==> src/rtl/debounce_edge.sv <==
// debounce_edge: per-bit conditioner for slow asynchronous inputs.
// Each bit runs through a two-flop synchronizer, then a stability counter
// with a two-state FSM, and finally produces registered rise/fall strobes.
// Bits are fully independent.
//
// Parameters:
//   WIDTH - number of independent input bits
//   INIT  - reset value of the synchronizer flops and of o
//   COUNT - consecutive stable cycles required before o changes (1..65535)
//
// Ports:
//   clk  - clock
//   rst  - asynchronous active-high reset
//   i    - raw asynchronous inputs
//   o    - debounced levels
//   rise - one-cycle strobe when o goes 0->1
//   fall - one-cycle strobe when o goes 1->0
//   ack  - per-bit clear for evt (synchronous)
//   evt  - sticky "edge seen" flags
//
// Optional feature macro: DEBOUNCE_EVENT_LATCH_EN
//   defined   : evt latches on rise/fall, cleared by ack, set wins over ack
//   undefined : evt tied to 0, ack ignored, no flops generated
module debounce_edge #(
    parameter int               WIDTH = 1,
    parameter logic [WIDTH-1:0] INIT  = '0,
    parameter int               COUNT = 4
) (
    input  logic             clk,
    input  logic             rst,
    input  logic [WIDTH-1:0] i,
    output logic [WIDTH-1:0] o,
    output logic [WIDTH-1:0] rise,
    output logic [WIDTH-1:0] fall,
    input  logic [WIDTH-1:0] ack,
    output logic [WIDTH-1:0] evt
);

    localparam int CW = $clog2(COUNT + 1);
    // PENDING exits on the edge where the counter would reach COUNT.
    localparam logic [CW-1:0] CNT_LAST = CW'(COUNT - 1);

    typedef enum logic {
        ST_STABLE  = 1'b0,
        ST_PENDING = 1'b1
    } state_t;

    logic [WIDTH-1:0] sync1_q;
    logic [WIDTH-1:0] sync2_q;

    always_ff @(posedge clk or posedge rst) begin
        if (rst) begin
            sync1_q <= INIT;
            sync2_q <= INIT;
        end else begin
            sync1_q <= i;
            sync2_q <= sync1_q;
        end
    end

    for (genvar n = 0; n < WIDTH; n++) begin : g_bit
        state_t        state_q, state_d;
        logic [CW-1:0] cnt_q, cnt_d;
        logic          o_q, o_d;
        logic          rise_q, rise_d;
        logic          fall_q, fall_d;
        logic          s;

        assign s = sync2_q[n];

        always_ff @(posedge clk or posedge rst) begin
            if (rst) begin
                state_q <= ST_STABLE;
                cnt_q   <= '0;
                o_q     <= INIT[n];
                rise_q  <= 1'b0;
                fall_q  <= 1'b0;
            end else begin
                state_q <= state_d;
                cnt_q   <= cnt_d;
                o_q     <= o_d;
                rise_q  <= rise_d;
                fall_q  <= fall_d;
            end
        end

        always_comb begin
            state_d = state_q;
            cnt_d   = cnt_q;
            o_d     = o_q;
            rise_d  = 1'b0;
            fall_d  = 1'b0;
            unique case (state_q)
                ST_STABLE: begin
                    if (s != o_q) begin
                        // With COUNT == 1 the first differing sample is
                        // already enough, so the level flips immediately.
                        if (COUNT == 1) begin
                            o_d    = s;
                            rise_d = s;
                            fall_d = ~s;
                        end else begin
                            state_d = ST_PENDING;
                            cnt_d   = CW'(1);
                        end
                    end
                end
                ST_PENDING: begin
                    if (s == o_q) begin
                        // Bounce: discard the partial count.
                        state_d = ST_STABLE;
                        cnt_d   = '0;
                    end else if (cnt_q == CNT_LAST) begin
                        o_d     = s;
                        rise_d  = s;
                        fall_d  = ~s;
                        cnt_d   = '0;
                        state_d = ST_STABLE;
                    end else begin
                        cnt_d = cnt_q + CW'(1);
                    end
                end
            endcase
        end

        assign o[n]    = o_q;
        assign rise[n] = rise_q;
        assign fall[n] = fall_q;
    end

`ifdef DEBOUNCE_EVENT_LATCH_EN
    logic [WIDTH-1:0] evt_q;
    logic [WIDTH-1:0] evt_d;

    // A strobe visible in the same cycle as ack re-sets the flag, so an
    // acknowledge can never swallow a fresh edge.
    always_comb begin
        evt_d = (evt_q & ~ack) | rise | fall;
    end

    always_ff @(posedge clk or posedge rst) begin
        if (rst) begin
            evt_q <= '0;
        end else begin
            evt_q <= evt_d;
        end
    end

    assign evt = evt_q;
`else
    logic [WIDTH-1:0] unused_ack;
    assign unused_ack = ack;
    assign evt        = '0;
`endif

endmodule
==> config.mk <==
export PLATFORM = ihp-sg13g2
export DESIGN_NAME = debounce_edge
export DESIGN_NICKNAME = d
export VERILOG_FILES = /design/src/rtl/debounce_edge.sv
export SDC_FILE = /design/constraint.sdc
export NUM_CORES = 1
export LEC_CHECK = 0
export BUFFER_PORTS_ARGS = -buffer_cell sg13g2_buf_1
export CAP_MARGIN = 15
export CORE_AREA = 25 25 88 91
export DETAILED_ROUTE_END_ITERATION = 16
export DIE_AREA = 0 0 113 116
export GPL_ROUTABILITY_DRIVEN = 0
export PLACE_DENSITY_LB_ADDON = 0.25
export SLEW_MARGIN = 20
export SYNTH_ARGS = -nofsm -noshare
export SYNTH_HDL_FRONTEND = slang
export SYNTH_SLANG_ARGS = --single-unit
==> constraint.sdc <==
create_clock -name clk -period 1 [get_ports clk]
set_input_delay 0.05 -clock clk [delete_from_list [all_inputs] [get_ports clk]]
set_output_delay 0.05 -clock clk [all_outputs]
set_load 0.01 [all_outputs]
## Yosys cells after proc, flatten, opt, wreduce, memory -nomap -nowiden

Cells that the tools add are included.

- Add/subtract/negate cells: 1
- Equality and inequality tests: 4
- Multiplexer cells: 14
- Bitwise gates (word level): 3
- Reduce and logical (&&, ||, !) cells: 1

Operator list:

| cell | count |
|---|---|
| 2-to-1 mux 1 bit | 9 |
| 2-to-1 mux 3 bit | 3 |
| one-hot mux 3 bit (2 select lines) | 1 |
| adder 3 x 1 -> 3 bit (second input constant) | 1 |
| == test 3 x 2 -> 1 bit (second input constant) | 1 |
| NOT 1 bit | 3 |
| AND reduction 3 bit | 1 |
| inequality test 2 bit (second input constant) | 1 |
| one-hot mux 1 bit (2 select lines) | 1 |
| == test 1 bit | 1 |
| inequality test 1 bit | 1 |

- Bits in registers: 9
- Bits of input ports: 4
- Output and inout bits: 4
- Word-level logic and storage cells: 30

## Depth between registers and ports, before layout

Gate-level depths: netlist of run 1.

- Word-level depth: 4
- Depth in mapped cells: 3
- Depth with buffers taken out: 3

## Worst setup path before layout of run 1

Ideal clock, no wire load.

- Kind: reg-to-reg
- From: register g_bit[0].o_q, in the netlist o
- To: register g_bit[0].cnt_q[2]
- Library setup time: 0.122 ns
- Arrival time: 0.605 ns
- Required time: 0.878 ns
- Slack: 0.273 ns
- Cell stages (with the launch flop): 4
- Path buffers: 0
- Period minus slack after synthesis: 0.727 ns
- Cell sequence: dfrbpq_1 xor2_1 nand3_1 a21oi_1

- Word-level cells in the longest chain between the ends: 3
- Elaborated cells between the ends (all ways): 5
- Classes of those cells: eq/ne (3); mux (2)

Ends and longest elaborated chain:

| element | RTL line | RTL |
|---|---|---|
| start, declared | 64 | `logic o_q, o_d;` |
| start signal, assigned | 75 | `o_q <= INIT[n];` |
| == test 1 bit | 109 | `if (s == o_q) begin` |
| 2-to-1 mux 3 bit | 109 |  |
| one-hot mux 3 bit (2 select lines) | 93 | `unique case (state_q)` |
| end signal, assigned | 80 | `cnt_q <= cnt_d;` |
| end, declared | 63 | `logic [CW-1:0] cnt_q, cnt_d;` |

Several ways; a longest one is shown, not always the timed one.
A chain may end at the register's enable or synchronous reset.

## Final worst setup path of run 1

Ends and elaborated chain as after synthesis.

==> results of run 1 <==
==> layer usage <==
layer   share of wire  track usage  routed length, µm  vias up
Metal5              0            0                  0        -
Metal4              0            0                  0        0
Metal3           0.47       0.0210                425        0
Metal2           0.53       0.0222                483       87
Metal1              -            -                  -      124
==> cells by family (layout without fill, tap and decap cells) <==
group / Yosys count / count (layout) / synth area share
muxes: 1 / 1 / 0.0281
and+or+nand+nor: 10 / 10 / 0.138
other: 1 / 1 / 0.0112
AOI/OAI and AO/OA: 3 / 3 / 0.0421
DFF: 9 / 9 / 0.683
xor gates and xnor gates: 2 / 2 / 0.0449
buffers and inverters: 5 / 15 / 0.0534
==> cells in the mapped netlist (2+ instances only) <==
master / instances / share of area
sg13g2_nor3_1: 2 / 0.028
sg13g2_inv_1: 3 / 0.025
sg13g2_nand3_1: 2 / 0.028
sg13g2_a21oi_1: 2 / 0.028
sg13g2_dfrbpq_1: 9 / 0.68
sg13g2_xor2_1: 2 / 0.045
==> flip-flops by register name, indices dropped and copies added (netlist names) <==
register	count
fall	1
g_bit.state_q	1
sync1_q	1
rise	1
g_bit.s	1
g_bit.cnt_q	3
o	1
==> metrics by stage <==
step	setup slack, ps	utilization	instance area (µm²)	std cells
2_1_floorplan	273	-	646	31
3_3_place_gp	221	0.170	682	36
3_5_place_dp	215	0.170	682	36
4_1_cts	184	0.182	731	41
5_1_grt	87.5	0.182	731	41
6_report	195	0.182	731	41
==> how the worst max path moves through the flow <==
stage / startpoint / endpoint / slack, ps / cells after the start
finish: o / g_bit[0].cnt_q[2] / 200 / 3
global route: o / g_bit[0].cnt_q[2] / 90 / 3
CTS: o / g_bit[0].cnt_q[2] / 180 / 3
detailed placement: o / g_bit[0].cnt_q[2] / 220 / 3
global placement: o / g_bit[0].cnt_q[2] / 220 / 3
floorplan: o / g_bit[0].cnt_q[2] / 270 / 3
==> power groups by stage <==
| stage | sequential [µW] | clock (µW) | combinational, µW |
|---|---|---|---|
| final | 651 | 143 | 150 |
| after global routing | 659 | 161 | 172 |
| after CTS | 653 | 149 | 154 |
| after floorplan | 651 | 0 | 113 |
| after detailed placement | 659 | 0 | 149 |
| after global placement | 656 | 0 | 150 |
==> final cells by class <==
| type | count | area (µm²) |
|---|---|---|
| Tie cell | 1 | 7.26 |
| Timing Repair Buffer | 7 | 59.9 |
| Multi-Input combinational cell | 16 | 163 |
| Clock buffer | 3 | 27.2 |
| Inverter | 4 | 27.2 |
| Clock inverter | 1 | 5.44 |
| Fill cell | 297 | 3280 |
| Sequential cell | 9 | 441 |
==> worst max-delay path: stages, from the launching register on <==
cell and delay (ps):
sg13g2_dfrbpq_1 240, sg13g2_xor2_1 240, sg13g2_nand3_1 130, sg13g2_a21oi_1 70
==> repair_timing <==
item / in CTS / in global routing
setup buffers: 0 / 0
hold endpoints to repair: 1 / 0
resized for setup: 0 / 0
hold buffers: 1 / 0
==> flow_results.org, run 1 <==
** Global routing
- The number of global-route vias before repair came to between 200 and 250.
- The first global-routing pass estimated 1430 µm of wire.
- Number of antenna violations at the first check in global routing :: 0
- Overall overflow remaining after global route :: 0
- In the global route stage, overall resource usage came out at 0.0108.
- Largest net degree at the start of global routing :: 7

** Die
- Core Region :: between 4000 and 5000 µm²
- Effective utilization at floorplan :: 0.161
- Die Area :: between 10000 and 15000 µm²
- The flow inserted 0 tap cells.
- 8 I/O pins were placed.
- Die Height :: approximately 120 µm
- Die X-Extent :: 113 µm
- Row generation in the floorplan step produced 17 rows.

** Timing
- On the final layout, the worst hold slack is 201 ps.
- Max-slew violation count :: 0
- Post-route fraction of the period consumed by the critical path :: 0.805
- Setup clock skew after layout :: between 5 and 6 ps
- Final count of hold timing violations :: 0
- Transition time at the pin with the least slew margin :: ~240 ps
- Measured against its own limit, the worst slew margin works out to 0.904.
- Pins over their fanout limit :: 0
- Maximum achievable frequency :: around 1.2 GHz
- Setup repair after global routing missed its margin :: false
- The worst path in the final design needs a cycle of between 800 and 900 ps, including I/O delays and setup.
- Final TNS setup :: 0 ps
- Setup violations remaining at the end of the flow were counted as 0.

** Synthesis
- For this run, the number of Yosys warnings is 1.
- In the synthesized netlist, the number of instances is 31.
- Of the synthesized area, sequential elements account for 0.683.
- Mean post-synth cell area :: 20.8 µm²
- Counting distinct cell types in the post-synthesis netlist gives 17.
- In the synthesized netlist the dominant register cell turns out to be sg13g2_dfrbpq_1.
- Register bit total from synthesis :: 9
- Synthesis produced a netlist with a net count of 35.
- In this run the cell area of the synthesized design comes to between 600 and 700 µm².

** Final layout
- Commonest non-fill, non-tap cells in the layout :: 9 x sg13g2_dfrbpq_1, 6 x sg13g2_buf_1, 4 x sg13g2_inv_1, 3 x sg13g2_buf_2
- In the final layout, the share of cells above drive strength 1 is 0.0976.
- The library cell used most frequently in the layout, excluding fill and tap cells, is sg13g2_dfrbpq_1.
- Number of diodes :: 0
- The area growth from synthesis to layout is 13.2%.
- Post-layout nets :: 46

** Worst hold path
- The worst hold path passes through 0 cells.
- Path type of the worst min-delay path :: reg -> reg
- The worst hold path begins at sync1_q.
- The worst hold path terminates at g_bit[0].s.

** Power and ir drop
- Summing internal, switching and leakage power gives ~940 µW.
- The internal power of the cells totals between 700 and 800 µW.
- In this run the power density over the cells is between 1000 and 1500 nW/µm².
- Switching share of total power :: 0.221
- Portion of total power attributed to combinational logic :: 0.159
- Sequential fraction of design power :: 0.689
- IR drop worst, VDD :: 0.00299 V
- LEAKAGE :: between 0.2 and 0.25 µW
- The share of total power dissipated in the clock network is 0.152.
- The analysis attributes to net switching a power of ~210 µW.

** Routing
- Number of DRC markers after the initial detailed-route iteration :: 3
- In the routed layout, each cell is associated on average with a via count of a little over 5.
- Wires add up to about 900 µm.
- The routed layout has roughly 210 vias.
- Number of nets with antenna violations after detailed routing :: 0
- Residual DRC :: 0
- Routed length per placed instance :: ~22 µm
- The first detailed-routing pass ran for 2 iterations.

** Worst setup path
- Reg-to-Reg Start :: o
- Data arrival, critical path :: about 840 ps
- The worst setup path is of the reg -> reg kind.
- Startpoint types :: register
- Flop-to-flop setup slack :: 200 ps
- End of the worst register-to-register path :: g_bit[0].cnt_q[2]
- STA classifies the critical path endpoint as a register.
- At the worst endpoint, the required time is between 1000 and 1500 ps.
- Along the worst path, the maximum fanout reaches 6.
- Measured in cells, the most critical reg-to-reg path has a length of 3.

** Place
- Buffers on Ports :: 5
- Once detailed placement completed, the half-perimeter wirelength came to slightly below 700 µm.

** CTS
- Clock tree synthesis found a total of 9 sinks.
- Clock-pin slew was measured on the worst setup and hold paths at 60 ps.
- Clock tree from TritonCTS :: built
- The clock passes through at most 2 buffers.
- Number of buffers created by CTS :: 3
- In this run the number of H-tree levels came out at 1.
- The clock reaches the later pin of the worst-skew pair after roughly 160 ps.
- The cell sitting at the root of the clock tree is a sg13g2_buf_2.

** Status
- Outcome :: finished, final reports clean

** Flow run
- Max-cap violations in this run came to 0.
(Power assumes the default switching activity.)
==> inputs of run 2 (changes only) <==
--- a/config.mk
+++ b/config.mk
@@ -5,6 +5,7 @@
 export SDC_FILE = /design/constraint.sdc
 export NUM_CORES = 1
 export LEC_CHECK = 0
+export ABC_AREA = 1
 export BUFFER_PORTS_ARGS = -buffer_cell sg13g2_buf_1
 export CAP_MARGIN = 15
 export CORE_AREA = 25 25 88 91
==> constraint.sdc (replaced) <==
create_clock -name clk -period 0.8 [get_ports clk]
set_input_delay 0.04 -clock clk [delete_from_list [all_inputs] [get_ports clk]]
set_output_delay 0.04 -clock clk [all_outputs]
set_load 0.01 [all_outputs]
==> flow_results.org, run 2 <==
** Status
- The run finished with clean final reports.

** Flow run
- Count of maximum capacitance violations :: 0

** Die
- The die covers 13100 µm².
- Well tap count :: 0
- The initial utilization of the core area, before any placement, comes to 0.171.
- After floorplanning, the core was sized to cover approximately 4000 µm².
- Row generation in the floorplan step produced 17 rows.
- Measured along the x axis, the die boundary spans 113 µm.
- For this design the top-level I/O count stands at 8.
- In this run the vertical extent of the chip is roughly 120 µm.

** Synthesis
- Counting every net in the synthesized netlist gives 43.
- After technology mapping, the gate count stands at 39.
- For this run, the register share of the synthesized area comes to 0.643.
- For this run, the number of Yosys warnings is 1.
- Mean post-synth cell area :: 17.6 µm²
- The number of different library cells used by synthesis comes to 14.
- Most common flop cell mapped by yosys :: sg13g2_dfrbpq_1
- Cell types with the highest counts after synthesis :: 9 x sg13g2_dfrbpq_1, 7 x sg13g2_inv_1, 5 x sg13g2_nand2_1, 5 x sg13g2_nand3_1
- Post-synthesis cell area :: just under 700 µm²
- Ranked by total cell area, the synthesized netlist is headed by sg13g2_dfrbpq_1 64%, sg13g2_nand3_1 6.6%, sg13g2_inv_1 5.6%.
- Biggest area consumer among synthesized cells :: sg13g2_dfrbpq_1
- In this run, synthesis produced a sequential element count of 9.
- The share of synthesized area in the top cell type comes to 0.643.
- Among all cell types in the netlist, the one instantiated most often is sg13g2_dfrbpq_1.

** Final layout
- The register with the most flip-flops in the layout has 3 of them.
- Signed area change from the synthesized netlist to the final layout :: 12.7%
- Area of all placed cells without fillers :: ~770 µm²
- At the end of the flow, the number of nets in the layout was between 50 and 60.
- Register with the most flip-flops :: g_bit.cnt_q
- Commonest non-fill, non-tap cells in the layout :: 9 x sg13g2_dfrbpq_1, 8 x sg13g2_inv_1, 5 x sg13g2_nand2_1, 5 x sg13g2_nand3_1, 5 x sg13g2_buf_1
- Non-Filler Instances :: 49
- Leading cell type in the layout, fill and taps excluded :: sg13g2_dfrbpq_1
- Fraction of layout cells with a size suffix above 1 :: 0.163
- Number of diodes :: 0
- Counting the fill cells in the layout gives 298.

** Routing
- Before antenna repair, the detailed router went through 3 iterations.
- WL final :: between 900 and 1000 µm
- Number of nets with antenna violations after detailed routing :: 0
- Number of DRC markers after the initial detailed-route iteration :: 17
- Residual DRC :: 0
- The detailed router placed approximately 240 vias in this run.
- Vias per std cell :: 4.84
- After detailed routing, the average wire length per cell comes to just under 20 µm.

** Place
- In this run the tool buffered the top-level ports with 5 buffer cells.
- The placed instances occupy a cell area of between 700 and 800 µm².
- After legalization and detailed placement, the total HPWL measured about 760 µm.
- Cell count after placement :: 44

** Power and ir drop
- Pwr dens :: around 1500 nW/µm²
- VDD sags by at most around 0.0055 V.
- LEAKAGE :: 0.202 µW
- Power comes to 1180 µW.

** Timing
- The worst pin sits at a relative slew slack of 0.926.
- Maximum achievable frequency :: between 1 and 1.5 GHz
- Setup-violating endpoint count in the final report :: 0
- The number of hold violations in the final report was 0.
- Final TNS setup :: 0 ps
- Hold is met by around 200 ps.
- Max-slew violation count :: 0
- Transition time at the pin with the least slew margin :: around 190 ps
- Post-route fraction of the period consumed by the critical path :: 0.868
- Pins over their fanout limit :: 0
- Min Tclk post-route :: roughly 690 ps
- Setup repair after global routing left no endpoint under its margin.
- The clock arrives with about 2.4 ps of skew.

** Worst hold path
- Along the worst hold path, the cell count comes to 0.
- Launch point of the worst hold path :: sync1_q
- Endpoint of the worst hold-timing path :: g_bit[0].s
- The worst hold path belongs to the class reg -> reg.

** CTS
- Clock insertion delay at the later pin of the skew report :: between 150 and 200 ps
- Buffers inserted during clock tree synthesis total 3.
- Clock tree synthesis selected as its root buffer the cell sg13g2_buf_2.
- TritonCTS built the clock tree.
- The number of gates resized after CTS was 0.
- Clock-pin slew was measured on the worst setup and hold paths at about 50 ps.
- Maximum clock insertion buffer count :: 2
- In this run the number of H-tree levels came out at 1.
- Total number of clock tree sinks :: 9

** Worst setup path
- The startpoint identified for the worst register-to-register timing path is o.
- Worst Path Class, Setup :: reg -> reg
- In this run the critical register-to-register path is captured at g_bit[0].cnt_q[2].
- Across all register-to-register paths, the minimum setup slack is 110 ps.
- Type of destination of the critical path :: register
- For the worst setup path, the data required time is 840 ps.
- Largest driver fanout on the critical path :: 5
- Data arrival, critical path :: roughly 740 ps
- Worst Reg-to-Reg Cells :: 3
- Startpoint types :: register

** Global routing
- Overall overflow remaining after global route :: 0
- The first global-routing pass estimated 1640 µm of wire.
- Entering global routing, the biggest net connects 8 pins.
- Total routing resource utilization after global routing :: 0.0121
- Number of global-route vias before repair :: 279
- The initial antenna violation count was 0.
run 2: cell count changes after synthesis, sizes merged, moves of 2 or more:
cell / delta
nand2: +6
inv: +4
nand3: +3
nor2: +2
nor3: -2
run 2: layer usage:
metal   vias to the layer above  global-route usage  wire length, µm  share of wire
Metal3                        0              0.0221              456           0.48
Metal5                        -                   0                0              0
Metal1                      142                   -                -              -
Metal2                       95              0.0264              485           0.51
Metal4                        0                   0                0              0
run 2: what timing repair did:
item	CTS	global route
endpoints found under the hold margin	1	0
setup buffers	0	0
hold buffers	1	0
run 2: cell families after synthesis:
logic type             share of synthesized area
flip-flops                                 0.643
XOR/XNOR                                  0.0423
other                                     0.0106
buffers and inverters                     0.0767
AND/OR/NAND/NOR                            0.201
AO/OA/AOI/OAI                             0.0265
run 2: power breakdown:
part	internal [µW]	total, µW	switching [µW]
registers	742	798	56.3
logic	88.7	212	124
clock network	78.1	171	93.1
total	909	1180	273
run 2: final cells by class:
class / instances / area (µm²) / area share
clock inverter: 1 / 5.44 / 0.00704
clock buffer: 3 / 27.2 / 0.0352
inverter: 8 / 45.4 / 0.0587
multi-input combinational: 20 / 185 / 0.239
tie: 1 / 7.26 / 0.00939
timing repair buffer: 7 / 61.7 / 0.0798
sequential: 9 / 441 / 0.570
run 2: metrics by stage:
stage | setup slack [ps] | utilization
floorplan | 169 | -
global placement | 115 | 0.181
detailed placement | 116 | 0.181
CTS | 94.1 | 0.193
global route | 5.44 | 0.193
finish | 106 | 0.193
run 2: worst max-delay path by stage:
stage	startpoint	cells past startpoint	to
global placement	o	3	g_bit[0].cnt_q[1]
CTS	o	3	g_bit[0].cnt_q[2]
detailed placement	o	3	g_bit[0].cnt_q[2]
floorplan	o	3	g_bit[0].cnt_q[1]
global route	o	3	g_bit[0].cnt_q[2]
finish	o	3	g_bit[0].cnt_q[2]
run 2: worst max-delay path, cell delays in order, from the launching register on:
cell and delay [ps]:
sg13g2_dfrbpq_1 240, sg13g2_xnor2_1 180, sg13g2_nand3_1 110, sg13g2_nand2_1 50
==> inputs of run 3 (changes only) <==
==> constraint.sdc (replaced) <==
create_clock -name clk -period 0.8 [get_ports clk]
set_input_delay 0.08 -clock clk [delete_from_list [all_inputs] [get_ports clk]]
set_output_delay 0.08 -clock clk [all_outputs]
set_load 0.01 [all_outputs]
==> flow_results.org, run 3 (synthesis results as in run 2) <==
** Final layout
- Compared with the post-synthesis result, the final layout area differs by 12.7%.
- 0 antenna diodes ended up in the layout.
- Max reg flops :: 3
- Commonest non-fill, non-tap cells in the layout :: 9 x sg13g2_dfrbpq_1, 8 x sg13g2_inv_1, 5 x sg13g2_nand2_1, 5 x sg13g2_nand3_1, 5 x sg13g2_buf_1
- Leading cell type in the layout, fill and taps excluded :: sg13g2_dfrbpq_1
- After the flow finishes, the layout carries non-filler instances totaling 49.
- Ranked by flip-flop count, first place goes to g_bit.cnt_q.
- Fraction of layout cells with a size suffix above 1 :: 0.163
- The net count of the finished layout is 54.

** Die
- Die Area :: 13100 µm²
- In this run the core area contains 17 standard-cell rows.
- Measured along the x axis, the die boundary spans around 110 µm.
- Core Region :: about 4000 µm²
- The die is 116 µm tall.
- The flow inserted 0 tap cells.
- For this design the top-level I/O count stands at 8.
- Effective utilization at floorplan :: 0.171

** Worst setup path
- For the worst setup path, the data required time is 840 ps.
- The worst setup path is captured at a register.
- Critical path buffers and inverters :: 0
- Data arrival, critical path :: between 700 and 800 ps
- The largest single stage delay on the critical path is 240 ps.
- Kind of cell with the highest combined delay on the critical path :: flip-flops
- Largest driver fanout on the critical path :: 5
- Startpoint types :: register
- The largest individual stage delay along the critical path comes from the cell sg13g2_dfrbpq_1.
- CP cell instances :: xnor2_1 -> nand3_1 -> nand2_1
- The worst setup path is of the reg -> reg kind.

** Routing
- The count of nets left with antenna violations once routing finished came out at 0.
- The detailed router finished its first iteration with 9 violations.
- Detailed-route via count :: 234
- In the routed layout, each cell is associated on average with a via count of between 4 and 5.
- WL final :: between 800 and 900 µm
- Residual DRC :: 0
- Routed length per placed instance :: between 15 and 20 µm
- DRT Pass-1 Iters :: 3

** Global routing
- Number of antenna violations at the first check in global routing :: 0
- Global-route wire length before repair :: 1530 µm
- Across every metal layer, demand over resource in global routing totals 0.0113.
- The number of global-route vias before repair was 275.
- Entering global routing, the biggest net connects 8 pins.
- The total overflow left after global routing is 0.

** CTS
- TritonCTS built the clock tree.
- Clock insertion delay at the later pin of the skew report :: about 150 ps
- Total number of clock tree sinks :: 9
- Clock-pin slew was measured on the worst setup and hold paths at about 50 ps.
- Setup Buffers After CTS :: 0
- In this run the number of H-tree levels came out at 1.
- Maximum clock insertion buffer count :: 2
- Clock Tree Root :: sg13g2_buf_2
- Number of buffers created by CTS :: 3
- Resized Gates After CTS :: 0

** Power and ir drop
- IR analysis of the VDD net gives a maximum drop of between 0.007 and 0.008 V.
- Portion of total power attributed to combinational logic :: 0.179
- Clock power frac :: 0.144
- Sequential fraction of design power :: 0.677
- Switch Pwr :: between 200 and 300 µW
- LEAKAGE :: 0.203 µW
- In this run the power density over the cells is roughly 1500 nW/µm².
- Total internal power :: 909 µW
- Summing internal, switching and leakage power gives 1180 µW.
- Switching share of total power :: 0.227

** Timing
- Clock skew on the completed layout was measured at roughly 3.1 ps.
- Final TNS setup :: 0 ps
- Dividing the final minimum period by the clock period gives 0.859.
- Maximum achievable frequency :: roughly 1.5 GHz
- Transition time at the pin with the least slew margin :: ~170 ps
- The number of hold violations in the final report came to 0.
- The max-fanout violation count is 0.
- Max-slew violation count :: 0
- Setup violations remaining at the end of the flow were counted as 0.
- Setup repair after global routing left no endpoint under its margin.
- Rel. slew slack :: 0.931
- Min Tclk post-route :: approximately 690 ps

** Place
- Buffers on Ports :: 5
- The HPWL after detailed placement is a little over 700 µm.
- Cell count after placement :: 44

** Worst hold path
- Path type of the worst min-delay path :: reg -> reg

** Status
- The run finished with clean final reports.

** Flow run
- The tool flagged a number of max-cap violations equal to 0.
==> run 3: cell counts in the layout (fill, tap and decap cells not counted) <==
No cell type changed its count.
==> run 3: worst paths after layout <==
kind,cells after the start,slack (ps),end,start
min in group asynchronous,2,250,sync1_q,rst
setup / recovery,3,110,g_bit[0].cnt_q[2],o
hold reg to reg,0,200,g_bit[0].s,sync1_q
max in group asynchronous,3,420,g_bit[0].cnt_q[1],rst
setup reg to reg,3,110,g_bit[0].cnt_q[2],o
hold / removal,0,200,g_bit[0].s,sync1_q
==> run 3: area by class of cell <==
type	instances	area (µm²)
Clock inverter	1	5.44
Timing Repair Buffer	7	61.7
Multi-Input combinational cell	20	185
Tie cell	1	7.26
Fill cell	296	3240
Clock buffer	3	27.2
Sequential cell	9	441
Inverter	8	45.4
==> run 3: per-layer routing <==
layer / vias to the layer above / global-route usage / part of all wire / routed length (µm)
Metal5: - / 0 / 0 / 0
Metal4: 0 / 0 / 0 / 0
Metal3: 0 / 0.0204 / 0.50 / 433
Metal2: 90 / 0.0250 / 0.50 / 438
Metal1: 144 / - / - / -
==> run 3: timing repair <==
action | in CTS | in global routing
endpoints found under the hold margin | 1 | 0
setup endpoints to repair | 0 | 0
hold buffers | 1 | 0
==> run 3: power groups by stage <==
stage | clock network, µW | registers [µW] | logic [µW]
3_3_place_gp | 0 | 808 | 216
6_report | 169 | 796 | 210
3_5_place_dp | 0 | 807 | 210
5_1_grt | 199 | 808 | 245
4_1_cts | 174 | 798 | 215
2_1_floorplan | 0 | 804 | 157
==> run 3: worst register-to-register path: cells and delay by family (launching register included) <==
kind,cells,stage delay (ps)
xor+xnor,1,180
flops,1,240
simple gates,2,150
==> run 3: through the flow <==
step                      setup WS, ps  instance area [µm²]  hold WS, ps  utilization
after CTS                          101                  773          203        0.193
after global placement             109                  724          167        0.181
after global routing              27.4                  773          209        0.193
final                              113                  773          202        0.193
after detailed placement           124                  724          165        0.181
after floorplan                    169                  686          112            -
